<file path="config.mk">
export PLATFORM = ihp-sg13g2
export DESIGN_NAME = rpn_token_sender
export DESIGN_NICKNAME = d
export VERILOG_FILES = /design/src/rtl/rpn_pkg.sv /design/src/rtl/rpn_token_fifo.sv /design/src/rtl/rpn_token_sender.sv
export SDC_FILE = /design/constraint.sdc
export NUM_CORES = 1
export LEC_CHECK = 0
export ABC_AREA = 1
export BUFFER_PORTS_ARGS = -buffer_cell sg13g2_buf_4
export CAP_MARGIN = 20
export CORE_UTILIZATION = 63
export CTS_CLUSTER_DIAMETER = 150
export DETAILED_ROUTE_END_ITERATION = 6
export HOLD_SLACK_MARGIN = 0.03
export PLACE_DENSITY = 0.93
export SLEW_MARGIN = 20
export SYNTH_ARGS = -nofsm -noshare
export SYNTH_HDL_FRONTEND = slang
export SYNTH_HIERARCHICAL = 1
export SYNTH_SLANG_ARGS = --single-unit
</file>
<file path="constraint.sdc">
create_clock -name clk -period 1.9 [get_ports clk]
set_input_delay 0.095 -clock clk [delete_from_list [all_inputs] [get_ports clk]]
set_output_delay 0.095 -clock clk [all_outputs]
set_load 0.02 [all_outputs]
</file>
<file path="src/rtl/rpn_pkg.sv">
`default_nettype none
// ============================================================================
// Module      : rpn_pkg
// Description : Shared types for the RPN token sender. Holds the TX/RX state
//               encodings, the buffered token layout and the operator codes
//               understood by the downstream RPN calculator.
// Revision    : 1.0 - initial release
// ============================================================================
package rpn_pkg;

  // Token handshake side: idle, strobing a token, waiting for ack release.
  typedef enum logic [1:0] {
    T_IDLE = 2'd0,
    T_SEND = 2'd1,
    T_GAP  = 2'd2
  } tx_state_e;

  // Result handshake side: waiting for a result, holding the acknowledge.
  typedef enum logic [0:0] {
    R_WAIT = 1'b0,
    R_HOLD = 1'b1
  } rx_state_e;

  typedef struct packed {
    logic       is_op;
    logic [3:0] data;
  } token_t;

  localparam logic [3:0] OP_ADD = 4'h0;
  localparam logic [3:0] OP_SUB = 4'h1;
  localparam logic [3:0] OP_MUL = 4'h2;
  localparam logic [3:0] OP_AND = 4'h3;

endpackage
`default_nettype wire

</file>
<file path="src/rtl/rpn_token_fifo.sv">
`default_nettype none
// ============================================================================
// Module      : rpn_token_fifo
// Description : Circular token buffer. Pushes while full and pops while empty
//               are ignored. The head token is visible combinationally.
// Ports       : clk, rst (async, active-low)
//               push/push_tok   - write side
//               pop/head_tok    - read side (head valid when !empty)
//               count/full/empty- occupancy status
// Revision    : 1.0 - initial release
// ============================================================================
module rpn_token_fifo
  import rpn_pkg::*;
#(
  parameter int DEPTH = 8
) (
  input  logic                       clk,
  input  logic                       rst,
  input  logic                       push,
  input  token_t                     push_tok,
  input  logic                       pop,
  output token_t                     head_tok,
  output logic [$clog2(DEPTH+1)-1:0] count,
  output logic                       full,
  output logic                       empty
);

  localparam int PTR_W = $clog2(DEPTH);
  localparam int CNT_W = $clog2(DEPTH + 1);

  token_t             mem_q [DEPTH];
  logic [PTR_W-1:0]   wr_ptr_q, wr_ptr_d;
  logic [PTR_W-1:0]   rd_ptr_q, rd_ptr_d;
  logic [CNT_W-1:0]   count_q, count_d;
  logic               do_push;
  logic               do_pop;

  assign full     = (count_q == CNT_W'(DEPTH));
  assign empty    = (count_q == '0);
  assign do_push  = push && !full;
  assign do_pop   = pop && !empty;
  assign head_tok = mem_q[rd_ptr_q];
  assign count    = count_q;

  // DEPTH is a power of two, so the pointers wrap naturally.
  always_comb begin
    wr_ptr_d = wr_ptr_q + (do_push ? PTR_W'(1) : PTR_W'(0));
    rd_ptr_d = rd_ptr_q + (do_pop ? PTR_W'(1) : PTR_W'(0));
    count_d  = count_q;
    case ({do_push, do_pop})
      2'b10:   count_d = count_q + CNT_W'(1);
      2'b01:   count_d = count_q - CNT_W'(1);
      default: count_d = count_q;
    endcase
  end

  always_ff @(posedge clk or negedge rst) begin
    if (!rst) begin
      wr_ptr_q <= '0;
      rd_ptr_q <= '0;
      count_q  <= '0;
    end else begin
      wr_ptr_q <= wr_ptr_d;
      rd_ptr_q <= rd_ptr_d;
      count_q  <= count_d;
    end
  end

  // Storage needs no reset: an empty count makes its contents unreachable.
  always_ff @(posedge clk) begin
    if (do_push) begin
      mem_q[wr_ptr_q] <= push_tok;
    end
  end

endmodule
`default_nettype wire

</file>
<file path="src/rtl/rpn_token_sender.sv">
`default_nettype none
// ============================================================================
// Module      : rpn_token_sender
// Description : Buffers user tokens and feeds them to an RPN calculator over a
//               four-phase strobe/ack handshake with an ack timeout; captures
//               calculator results over an independent four-phase handshake.
// Ports       : clk, rst (async, active-low)
//               tok_valid/tok_data/tok_is_op/tok_ready  - user token input
//               input_stb/input_data/is_input_operator/input_ack - to calc
//               output_stb/output_data/output_ack       - from calc
//               result_valid/result_data                - captured result
//               fifo_count, timeout_err, clr_err        - status/control
// Revision    : 1.0 - initial release
// ============================================================================
module rpn_token_sender
  import rpn_pkg::*;
#(
  parameter int DEPTH       = 8,
  parameter int ACK_TIMEOUT = 255
) (
  input  logic                       clk,
  input  logic                       rst,
  input  logic                       tok_valid,
  input  logic [3:0]                 tok_data,
  input  logic                       tok_is_op,
  output logic                       tok_ready,
  output logic                       input_stb,
  output logic [3:0]                 input_data,
  output logic                       is_input_operator,
  input  logic                       input_ack,
  input  logic                       output_stb,
  input  logic [3:0]                 output_data,
  output logic                       output_ack,
  output logic                       result_valid,
  output logic [3:0]                 result_data,
  output logic [$clog2(DEPTH+1)-1:0] fifo_count,
  output logic                       timeout_err,
  input  logic                       clr_err
);

  localparam int TMO_W = $clog2(ACK_TIMEOUT + 1);

  token_t            head_tok;
  token_t            push_tok;
  logic              fifo_full;
  logic              fifo_empty;
  logic              pop;
  logic              tmo_hit;

  tx_state_e         tx_state_q, tx_state_d;
  logic              stb_q, stb_d;
  token_t            tok_out_q, tok_out_d;
  logic [TMO_W-1:0]  tmo_cnt_q, tmo_cnt_d;
  logic              timeout_err_q, timeout_err_d;

  rx_state_e         rx_state_q, rx_state_d;
  logic              oack_q, oack_d;
  logic              rvalid_q, rvalid_d;
  logic [3:0]        rdata_q, rdata_d;

  assign push_tok.is_op = tok_is_op;
  assign push_tok.data  = tok_data;

  rpn_token_fifo #(
    .DEPTH (DEPTH)
  ) u_fifo (
    .clk      (clk),
    .rst      (rst),
    .push     (tok_valid),
    .push_tok (push_tok),
    .pop      (pop),
    .head_tok (head_tok),
    .count    (fifo_count),
    .full     (fifo_full),
    .empty    (fifo_empty)
  );

  assign tok_ready = !fifo_full;

  // Token side. An ack sampled on the same edge the timeout would expire
  // counts as a normal completion.
  always_comb begin
    tx_state_d = tx_state_q;
    stb_d      = stb_q;
    tok_out_d  = tok_out_q;
    tmo_cnt_d  = tmo_cnt_q;
    pop        = 1'b0;
    tmo_hit    = 1'b0;
    case (tx_state_q)
      T_IDLE: begin
        if (!fifo_empty) begin
          pop        = 1'b1;
          tok_out_d  = head_tok;
          stb_d      = 1'b1;
          tmo_cnt_d  = '0;
          tx_state_d = T_SEND;
        end
      end
      T_SEND: begin
        if (input_ack) begin
          stb_d      = 1'b0;
          tx_state_d = T_GAP;
        end else if (tmo_cnt_q == TMO_W'(ACK_TIMEOUT - 1)) begin
          stb_d      = 1'b0;
          tmo_hit    = 1'b1;
          tx_state_d = T_GAP;
        end else begin
          tmo_cnt_d  = tmo_cnt_q + TMO_W'(1);
        end
      end
      T_GAP: begin
        if (!input_ack) begin
          tx_state_d = T_IDLE;
        end
      end
      default: begin
        stb_d      = 1'b0;
        tx_state_d = T_IDLE;
      end
    endcase
    // A fresh timeout beats a simultaneous clear.
    timeout_err_d = tmo_hit ? 1'b1 : (clr_err ? 1'b0 : timeout_err_q);
  end

  // Result side, independent of the token side.
  always_comb begin
    rx_state_d = rx_state_q;
    oack_d     = oack_q;
    rdata_d    = rdata_q;
    rvalid_d   = 1'b0;
    if (rx_state_q == R_WAIT) begin
      if (output_stb) begin
        oack_d     = 1'b1;
        rdata_d    = output_data;
        rvalid_d   = 1'b1;
        rx_state_d = R_HOLD;
      end
    end else begin
      if (!output_stb) begin
        oack_d     = 1'b0;
        rx_state_d = R_WAIT;
      end
    end
  end

  always_ff @(posedge clk or negedge rst) begin
    if (!rst) begin
      tx_state_q    <= T_IDLE;
      stb_q         <= 1'b0;
      tok_out_q     <= '0;
      tmo_cnt_q     <= '0;
      timeout_err_q <= 1'b0;
      rx_state_q    <= R_WAIT;
      oack_q        <= 1'b0;
      rvalid_q      <= 1'b0;
      rdata_q       <= '0;
    end else begin
      tx_state_q    <= tx_state_d;
      stb_q         <= stb_d;
      tok_out_q     <= tok_out_d;
      tmo_cnt_q     <= tmo_cnt_d;
      timeout_err_q <= timeout_err_d;
      rx_state_q    <= rx_state_d;
      oack_q        <= oack_d;
      rvalid_q      <= rvalid_d;
      rdata_q       <= rdata_d;
    end
  end

  assign input_stb         = stb_q;
  assign input_data        = tok_out_q.data;
  assign is_input_operator = tok_out_q.is_op;
  assign timeout_err       = timeout_err_q;
  assign output_ack        = oack_q;
  assign result_valid      = rvalid_q;
  assign result_data       = rdata_q;

endmodule
`default_nettype wire

</file>
==> results of run 1 <==
==> cell families after synthesis <==
family / Yosys count
AOI/OAI and AO/OA: 94
xor gates and xnor gates: 11
buffers and inverters: 58
DFF: 74
muxes: 9
other: 1
and+or+nand+nor: 141
==> cell usage after synthesis <==
cell / n / area, um^2
buf_1: 9 / 65.3
nand4_1: 1 / 10.9
o21ai_1: 63 / 572
xnor2_1: 9 / 131
mux2_2: 5 / 99.8
a21oi_1: 26 / 236
dfrbpq_1: 74 / 3630
nor3_2: 5 / 81.6
nand2b_2: 1 / 14.5
nor2_1: 24 / 174
mux2_1: 4 / 72.6
nand3_1: 12 / 109
a22oi_1: 5 / 54.2
nand2_1: 71 / 515
inv_1: 46 / 250
nand2_2: 8 / 87.1
nor2b_2: 3 / 38.1
tiehi: 1 / 7.26
nor3_1: 3 / 27.2
nor2_2: 4 / 43.5
inv_4: 3 / 32.7
xor2_1: 2 / 29.0
nand2b_1: 8 / 72.6
and2_1: 1 / 9.07
==> metal layers <==
metal | track usage (%) | wire (um)
Metal5 | 0 | 6
Metal3 | 13.8 | 4790
Metal2 | 26.6 | 6570
Metal4 | 0.879 | 1070
==> per-stage QoR <==
step	instances	cell area, um^2
2_1_floorplan	427	6640
3_3_place_gp	472	7200
3_5_place_dp	472	7200
4_1_cts	509	7850
5_1_grt	509	7850
6_report	509	7850
==> timing repair <==
item	4_1_cts	5_1_grt
hold buffers	14	0
setup buffers	0	0
endpoints found under the hold margin	24	0
setup endpoints to repair	0	0
==> worst reg2reg max path: cells and delay by family, from the launching register on <==
family | cells | stage delay, ns
flip-flops | 1 | 0.24
AND/OR/NAND/NOR | 7 | 0.80
buffers and inverters | 1 | 0.06
XOR/XNOR | 2 | 0.36
==> path summary, 6_finish.rpt <==
path | cells after the start | end | slack [ns]
min in group asynchronous | 2 | tmo_cnt_q[6] | 0.36
max | 10 | u_fifo/count[3] | 0.32
max reg2reg | 10 | u_fifo/count[3] | 0.32
max in group asynchronous | 4 | u_fifo/wr_ptr_q[2] | 0.95
min reg2reg | 2 | u_fifo/mem_q[2][2] | 0.30
min | 3 | tx_state_q[0] | 0.06
==> area by class of cell <==
cell class              count  share of cell area, %
clock buffers              17                   4.99
repair buffers             68                   10.9
multi-input cells         255                   30.3
tie cells                  40                   3.70
flip-flops and latches     74                   46.2
clock inverters             6                  0.416
inverters                  49                   3.60
==> power by group <==
| part | switching, mW | internal [mW] | total, mW |
|---|---|---|---|
| Sequential | 0.284 | 2.98 | 3.26 |
| Clock | 0.416 | 0.643 | 1.06 |
| Combinational | 1.06 | 0.738 | 1.80 |
==> cells in the final DEF (no fill, tap or decap), types with 8 or more instances in the layout <==
cell           count
dfrbpq_1          74
nand2_2            8
nor2_1            24
nand3_1           12
buf_1             22
nand2_1           71
tiehi             40
buf_8             16
buf_4             33
dlygate4sd3_1     14
o21ai_1           63
a21oi_1           26
xnor2_1            9
nand2b_1           8
inv_1             52
==> sequential cells by signal, summed over array words and instances, names as in the netlist <==
register,count
tx_state_q,2
u_fifo/mem_q,40
result_data,4
u_fifo/wr_ptr_q,3
rx_state_q,1
u_fifo/rd_ptr_q,3
input_stb,1
u_fifo/count,4
is_input_operator,1
input_data,4
tmo_cnt_q,8
output_ack,1
result_valid,1
timeout_err,1
==> flow_summary.ini, run 1 <==
[run_status]
status = complete, but fails checks
violations = fanout limit

[sta]
hold-worst-slack_ns = 0.0644
setup_viol = 0
min_period_ns = 1.58
finalMaxSlewViolations = 0
hold_viol_final = 0
relSlewSlack_pct = 89.5
fanout_violations = 1
tightest_slew_ns = 0.264
setup_tns_ns = 0
clock_skew_ns = 0.00340
fin_ws_ns = 0.318
rsz0062_at_grt = no
finalCritPeriodShare_pct = 83.3
clock.fmax_mhz = 632

[critical_path]
crit_chain = nor2_2 > nand2_1 > nor2b_2 > nor2_2 > nand2_2 > inv_1 > nor2b_2 > xnor2_1 > nand3_1 > xnor2_1
critPathBufInv = 1
endpoint_kind = flip-flop
worst-endpoint-required_ns = 2.11
startpoint = u_fifo/count[1]
critPathMaxStageDelay_ns = 0.24
cp_max_fo = 8
crit_family = simple AND/OR/NAND/NOR gates
critical_path_class = reg2reg
slowest_stage = dfrbpq_1
cp_data_arrival_time_ns = 1.79
start_kind = flip-flop
r2r_start = u_fifo/count[1]

[placed_design]
place_hpwl_um = 8180
dp_slack_ns = 0.415
gp_congestion = 0.445
portBuffers = 32

[floorplan]
io_pins = 33
coreArea_um2 = 9810
die_width_um = 135
n_tap_cell = 0
fp-row-count = 26
start_util_pct = 64.8
dieArea_um2 = 18300
die_h_um = 135

[logic_synthesis]
synth_comb_area_leader = simple AND/OR/NAND/NOR gates
synth_cell_types = 24
synth_xor_area_share_pct = 2.51
ys_ff_latch = 74
syn_avg_cell_area_um2 = 16.4
synth_mux_area_share_pct = 2.71
synth_cells = 388
synth_area_um2 = 6360
yosysWarningCount = 4
synth_compound_area_share_pct = 13.6
yosysSeqAreaShare_pct = 57.0
synth-simple-area-share_pct = 18.6

[finish]
seq_area_um2 = 3630
nets = 520
drive_gt1_share_pct = 15.3
syn_to_final_growth_pct = 23.5
multi_input_area_um2 = 2380
final_util_pct = 80.0
n_antenna_cell = 0
fill_cells = 338

[detailed_routing]
vias = 3117
drtPass1Iterations = 4
ant_nets = 0
drt_iter0_markers = 286
drc = 0
via_per_inst = 6.12
wl_um = 12400
wl_per_cell_um = 24.4

[power]
p_leak_nw = 189
ir_drop_uv = 5880
power_density_nw_per_um2 = 779
power_mw = 6.12

[clock_tree]
clock_sinks = 74
ctsHtreeMaxLevel = 4
insertion_delay_ns = 0.33
cts-root-buf = buf_4
cts_buffer_depth = 2
cts_tree = built
clk_pin_slew_worst_paths_ns = 0.03
numCtsBuffers = 17
cts_resized = 0

[global_routing]
globalRouteTotalUtil_pct = 9.91
grt_pass1_vias = 3082
antenna_found_initial = 0
grt_max_degree = 17
grt_pass1_wl_um = 19900
grt.overflow.total = 0

[run]
maxCapViolCount = 0

[worst_hold_path]
min_path_type = in2reg
hp-start = input_ack
Power figures use the tool's default switching activity.
==> inputs of run 2 (changes only) <==
--- a/config.mk
+++ b/config.mk
@@ -5,14 +5,14 @@
 export SDC_FILE = /design/constraint.sdc
 export NUM_CORES = 1
 export LEC_CHECK = 0
-export ABC_AREA = 1
+export ABC_AREA = 0
 export BUFFER_PORTS_ARGS = -buffer_cell sg13g2_buf_4
 export CAP_MARGIN = 20
-export CORE_UTILIZATION = 63
+export CORE_UTILIZATION = 53
 export CTS_CLUSTER_DIAMETER = 150
 export DETAILED_ROUTE_END_ITERATION = 6
 export HOLD_SLACK_MARGIN = 0.03
-export PLACE_DENSITY = 0.93
+export PLACE_DENSITY = 0.84
 export SLEW_MARGIN = 20
 export SYNTH_ARGS = -nofsm -noshare
 export SYNTH_HDL_FRONTEND = slang
==> constraint.sdc (replaced) <==
create_clock -name clk -period 1.3 [get_ports clk]
set_input_delay 0.065 -clock clk [delete_from_list [all_inputs] [get_ports clk]]
set_output_delay 0.065 -clock clk [all_outputs]
set_load 0.02 [all_outputs]
==> run 2 against run 1 <==
  * The run still ends with fanout limit unresolved
  * Highest routed layer is now Metal4
  * Non-clock buffer count is 1 lower
  * Via count is 26% lower
  * Clock power is 43% higher
  * Clock skew hardly changed
  * Synthesized cell count is 30% lower
  * Total power is 46% higher
  * Final area is 1.2% lower
  * Largest cell class unchanged
==> flow_summary.ini, run 2 <==
[floorplan]
coreArea_um2 = 11500
dieArea_um2 = 20700
fp-row-count = 28
die_h_um = 144
die_width_um = 144
n_tap_cell = 0
io_pins = 33
start_util_pct = 54.6

[critical_path]
r2r_start = u_fifo/count[2]
cp_data_arrival_time_ns = 1.38
cp_common_cell = nor3_2
critPathMaxStageDelay_ns = 0.18
timing.rr.end = u_fifo/count[3]
startpoint = u_fifo/count[2]
worst-endpoint-required_ns = 1.49
endpoint_kind = flip-flop
start_kind = flip-flop
r2r_setup_slack_ns = 0.10
reg2reg_depth = 8
slowest_stage = dfrbpq_1
crit_chain = nor3_2 > nand2_2 > inv_1 > nor3_2 > nand3b_1 > nor2_2 > nor2_1 > a221oi_1
critical_path_class = reg2reg
cp_max_fo = 4

[power]
seq_power_share_pct = 54.2
ir_drop_uv = 8380
p_sw_mw = 2.04
combPwrFrac_pct = 28.8
internal_power_mw = 6.89
p_leak_nw = 298
switching_share_pct = 22.9
power_density_nw_per_um2 = 1150
p_clk_share_pct = 17.1

[logic_synthesis]
yosysSeqAreaShare_pct = 57.8
ys_top_cells_by_count = dfrbpq_1 (74), mux2_1 (55), nor2_1 (17)
synth_cell_types = 31
syn_avg_cell_area_um2 = 23.0
synth_area_leader_cell = dfrbpq_1
synth_area_um2 = 6270
synth_most_common_cell = dfrbpq_1
ys_dominant_reg_cell = dfrbpq_1
synth_top_area_share_pct = 57.8
ys_ff_latch = 74
ys_top_cells_by_area = dfrbpq_1 (58%), mux2_1 (16%), mux4_1 (6.1%)
yosysWarningCount = 4
synth_cells = 272

[placed_design]
dp_slack_ns = 0.00570
portBuffers = 32
gp_congestion = 0.479
place_hpwl_um = 7160

[clock_tree]
cts_buffer_depth = 2
clk_pin_slew_worst_paths_ns = 0.03
cts_tree = built
cts-root-buf = buf_4
insertion_delay_ns = 0.33
clock_sinks = 74
numCtsBuffers = 17
ctsHtreeMaxLevel = 4

[run_status]
violations = fanout limit
status = complete, but fails checks

[global_routing]
grt_pass1_wl_um = 15400
grt_pass1_vias = 2454
grt.overflow.total = 0
antenna_found_initial = 0
use_metal3_pct = 9.91
gr-usage-metal4_pct = 0.271
grt_use_metal2_pct = 17.5
grt.busiest_layer = Metal2
grt_max_degree = 17
globalRouteTotalUtil_pct = 6.70

[sta]
fin_ws_ns = 0.102
clock_skew_ns = 0.00388
setup_tns_ns = 0
clock.fmax_mhz = 835
rsz0062_at_grt = no
finalCritPeriodShare_pct = 92.1
fanout_violations = 1
min_period_ns = 1.20
tightest_slew_ns = 0.464
setup_viol = 0
relSlewSlack_pct = 81.5
finalMaxSlewViolations = 0
hold_viol_final = 0

[detailed_routing]
via_per_inst = 5.98
ant_nets = 0
drt_iter0_markers = 130
drc = 0
vias = 2307
drtPass1Iterations = 4
wl_per_cell_um = 24.7
wl_um = 9520

[worst_hold_path]
min_path_type = in2reg
hold_depth = 4
min_to = u_fifo/wr_ptr_q[0]
hp-start = tok_valid

[finish]
final_common_cell = dfrbpq_1
layout_common_cells = dfrbpq_1 (74), mux2_1 (55), tiehi (40)
syn_to_final_growth_pct = 23.8
reg_top3 = u_fifo/mem_q: 40 flops, tmo_cnt_q: 8 flops
n_antenna_cell = 0
fill_cells = 477
nets = 397
drive_gt1_share_pct = 17.4
final_util_pct = 67.6
top_register = u_fifo/mem_q
largest_reg_flops = 40

[run]
maxCapViolCount = 0
-- run 2: cells by family (layout without fill, tap and decap cells) --
kind of cell    after synthesis  in the layout  share of synthesized area [%]
flops                        74             74                           57.8
simple gates                 69             69                           10.2
mux                          66             66                           22.3
buf+inv                      31            106                           3.62
compound gates               18             18                           2.92
xor+xnor                     13             13                           3.01
other cells                   1             40                          0.116
-- run 2: how the worst max path moves through the flow --
stage                         end  slack, ns  cells past startpoint
2_1_floorplan     u_fifo/count[3]       0.02                      9
3_3_place_gp   u_fifo/mem_q[6][0]       0.13                      3
3_5_place_dp      u_fifo/count[2]      0.006                      9
4_1_cts           u_fifo/count[2]       0.02                      9
5_1_grt        u_fifo/rd_ptr_q[2]       0.02                      7
6_report          u_fifo/count[3]       0.10                      8
-- run 2: through the flow --
stage	total power, mW	area, um^2	instances	hold WS, ns
6_report	8.94	7760	386	0.0597
3_3_place_gp	7.26	7050	348	0.164
5_1_grt	9.37	7760	386	0.0571
3_5_place_dp	7.36	7050	348	0.165
4_1_cts	8.93	7690	384	0.0475
2_1_floorplan	6.66	6570	311	0.0972
-- run 2: final cells by class --
class | count | area, um^2 | area share (%)
timing repair buffer | 67 | 871 | 11.2
inverter | 16 | 87.1 | 1.12
clock buffer | 17 | 392 | 5.05
clock inverter | 6 | 32.7 | 0.421
tie | 40 | 290 | 3.74
sequential | 74 | 3630 | 46.7
multi-input combinational | 166 | 2460 | 31.7
-- run 2: power groups by stage --
stage / logic [mW] / registers [mW] / clock network, mW
finish: 2.57 / 4.84 / 1.52
global route: 2.80 / 4.93 / 1.64
CTS: 2.54 / 4.84 / 1.55
detailed placement: 2.49 / 4.87 / 0
global placement: 2.41 / 4.84 / 0
floorplan: 1.83 / 4.83 / 0
-- run 2: worst max-delay path: cells and delay by family, from the launching register on --
family,cells,cell delay (ns)
buffers and inverters,1,0.09
and+or+nand+nor,6,0.69
DFF,1,0.18
AOI/OAI and AO/OA,1,0.09
-- run 2: layer usage --
metal / vias to the layer above / part of all wire (%) / routed length, um
Metal5: - / 0 / 0
Metal4: 0 / 2.5 / 235
Metal3: 49 / 42 / 3960
Metal2: 1038 / 56 / 5320
Metal1: 1220 / - / -
-- run 2: what timing repair did --
item,in CTS,in global routing
hold endpoints to repair,51,0
pin swaps,0,2
hold buffers,13,0
setup endpoints to repair,1,14
setup buffers,0,2
resized for setup,1,6
cloned,0,0
==> inputs of run 3 (changes only) <==
--- a/config.mk
+++ b/config.mk
@@ -13,6 +13,7 @@
 export DETAILED_ROUTE_END_ITERATION = 6
 export HOLD_SLACK_MARGIN = 0.03
 export PLACE_DENSITY = 0.84
+export RECOVER_POWER = 50
 export SLEW_MARGIN = 20
 export SYNTH_ARGS = -nofsm -noshare
 export SYNTH_HDL_FRONTEND = slang
==> run 3 against run 2 <==
  * The flow still finishes with violations (fanout limit)
  * Critical path depth stayed put
  * Die area unchanged
  * Hold slack better by 0.0021 ns
  * Via count up 0.87%
==> flow_summary.ini, run 3 (synthesized netlist as in run 2, its figures left out) <==
[global_routing]
grt_pass1_vias = 2454
grt_max_degree = 17
grt.overflow.total = 0
grt_pass1_wl_um = 15400
globalRouteTotalUtil_pct = 6.70
antenna_found_initial = 0

[critical_path]
crit_family = simple AND/OR/NAND/NOR gates
start_kind = flip-flop
endpoint_kind = flip-flop
critPathMaxStageDelay_ns = 0.18
cp_max_fo = 4
reg2reg_depth = 8
worst-endpoint-required_ns = 1.49
timing.rr.end = u_fifo/count[3]
critPathBufInv = 1
crit_chain = nor3_2 > nand2_2 > inv_1 > nor3_2 > nand3b_1 > nor2_2 > nor2_1 > a221oi_1
slowest_stage = dfrbpq_1
cp_common_cell = nor3_2
r2r_setup_slack_ns = 0.10
r2r_start = u_fifo/count[2]
cp_data_arrival_time_ns = 1.38
critical_path_class = reg2reg

[finish]
largest_reg_flops = 40
final_util_pct = 66.3
final_common_cell = dfrbpq_1
top_register = u_fifo/mem_q
n_antenna_cell = 0
syn_to_final_growth_pct = 21.5
drive_gt1_share_pct = 11.9
layout_common_cells = dfrbpq_1 (74), mux2_1 (55), tiehi (40)
nets = 397
reg_top3 = u_fifo/mem_q: 40 flops, tmo_cnt_q: 8 flops
stdcell_area_um2 = 7610

[floorplan]
fp-row-count = 28
die_width_um = 144
dieArea_um2 = 20700
die_h_um = 144
start_util_pct = 54.6
coreArea_um2 = 11500
n_tap_cell = 0
io_pins = 33

[clock_tree]
cts-root-buf = buf_4
clock_sinks = 74
clk_pin_slew_worst_paths_ns = 0.03
ctsHtreeMaxLevel = 4
numCtsBuffers = 17
cts_buffer_depth = 2
insertion_delay_ns = 0.33
cts_tree = built

[worst_hold_path]
hold_depth = 4
min_to = u_fifo/wr_ptr_q[0]
min_path_type = in2reg
hp-start = tok_valid

[power]
power_density_nw_per_um2 = 1160
p_leak_nw = 304
power_mw = 8.81
ir_drop_uv = 8370

[sta]
fin_ws_ns = 0.102
tightest_slew_ns = 0.471
relSlewSlack_pct = 81.2
hold_viol_final = 0
finalCritPeriodShare_pct = 92.2
rsz0062_at_grt = no
finalMaxSlewViolations = 0
setup_tns_ns = 0
clock.fmax_mhz = 835
fanout_violations = 1
clock_skew_ns = 0.00394
setup_viol = 0
min_period_ns = 1.20

[placed_design]
gp_congestion = 0.479
placement.cell_area_um2 = 7050
portBuffers = 32
place_hpwl_um = 7160
dp_slack_ns = 0.00570

[detailed_routing]
drtPass1Iterations = 4
wl_per_cell_um = 24.6
via_per_inst = 6.03
ant_nets = 0
wl_um = 9480
vias = 2327
drt_iter0_markers = 123
drc = 0

[run_status]
status = complete, but fails checks
violations = fanout limit

[run]
maxCapViolCount = 0
==> run 3: stage by stage <==
step | std cells | hold slack [ns]
after detailed placement | 348 | 0.165
after CTS | 384 | 0.0475
after global routing | 386 | 0.0571
after floorplan | 311 | 0.0972
after global placement | 348 | 0.164
final | 386 | 0.0619
==> run 3: routing by layer <==
metal	part of all wire, %	up-vias	wire length, um	global-route usage [%]
Metal1	-	1220	-	-
Metal2	55	1041	5250	17.5
Metal3	41	66	3920	9.91
Metal4	3.3	0	311	0.271
Metal5	0	-	0	0
==> run 3: worst max-delay path by stage <==
stage | start | slack (ns) | end | cells after the start
finish | u_fifo/count[2] | 0.10 | u_fifo/count[3] | 8
global route | u_fifo/count[3] | 0.02 | u_fifo/rd_ptr_q[2] | 7
floorplan | u_fifo/count[1] | 0.02 | u_fifo/count[3] | 9
CTS | u_fifo/count[3] | 0.02 | u_fifo/count[2] | 9
detailed placement | u_fifo/count[3] | 0.006 | u_fifo/count[2] | 9
global placement | u_fifo/wr_ptr_q[1] | 0.13 | u_fifo/mem_q[6][0] | 3
==> run 3: what timing repair did <==
item / in CTS / in global routing
resized for setup: 1 / 6
setup buffers: 0 / 2
hold buffers: 13 / 0
pin swaps: 0 / 2
endpoints found under the setup margin: 1 / 14
endpoints found under the hold margin: 51 / 0
==> run 3: layout make-up <==
type / count / area [um^2]
repair buffers: 67 / 726
fillers: 485 / 3870
inverters: 16 / 87.1
multi-input cells: 166 / 2460
flip-flops and latches: 74 / 3630
tie cells: 40 / 290
clock inverters: 6 / 32.7
clock buffers: 17 / 392
==> run 3: worst min-delay path: cells and delay by family <==
kind	cells	cell delay, ns
buffers and inverters	2	0.18
AND/OR/NAND/NOR	1	0.06
XOR/XNOR	1	0.05
==> run 3: power by group <==
group / internal, mW / total [mW] / switching (mW)
registers: 4.41 / 4.83 / 0.426
logic: 1.44 / 2.46 / 1.02
clock network: 0.940 / 1.52 / 0.582
total: 6.78 / 8.81 / 2.03
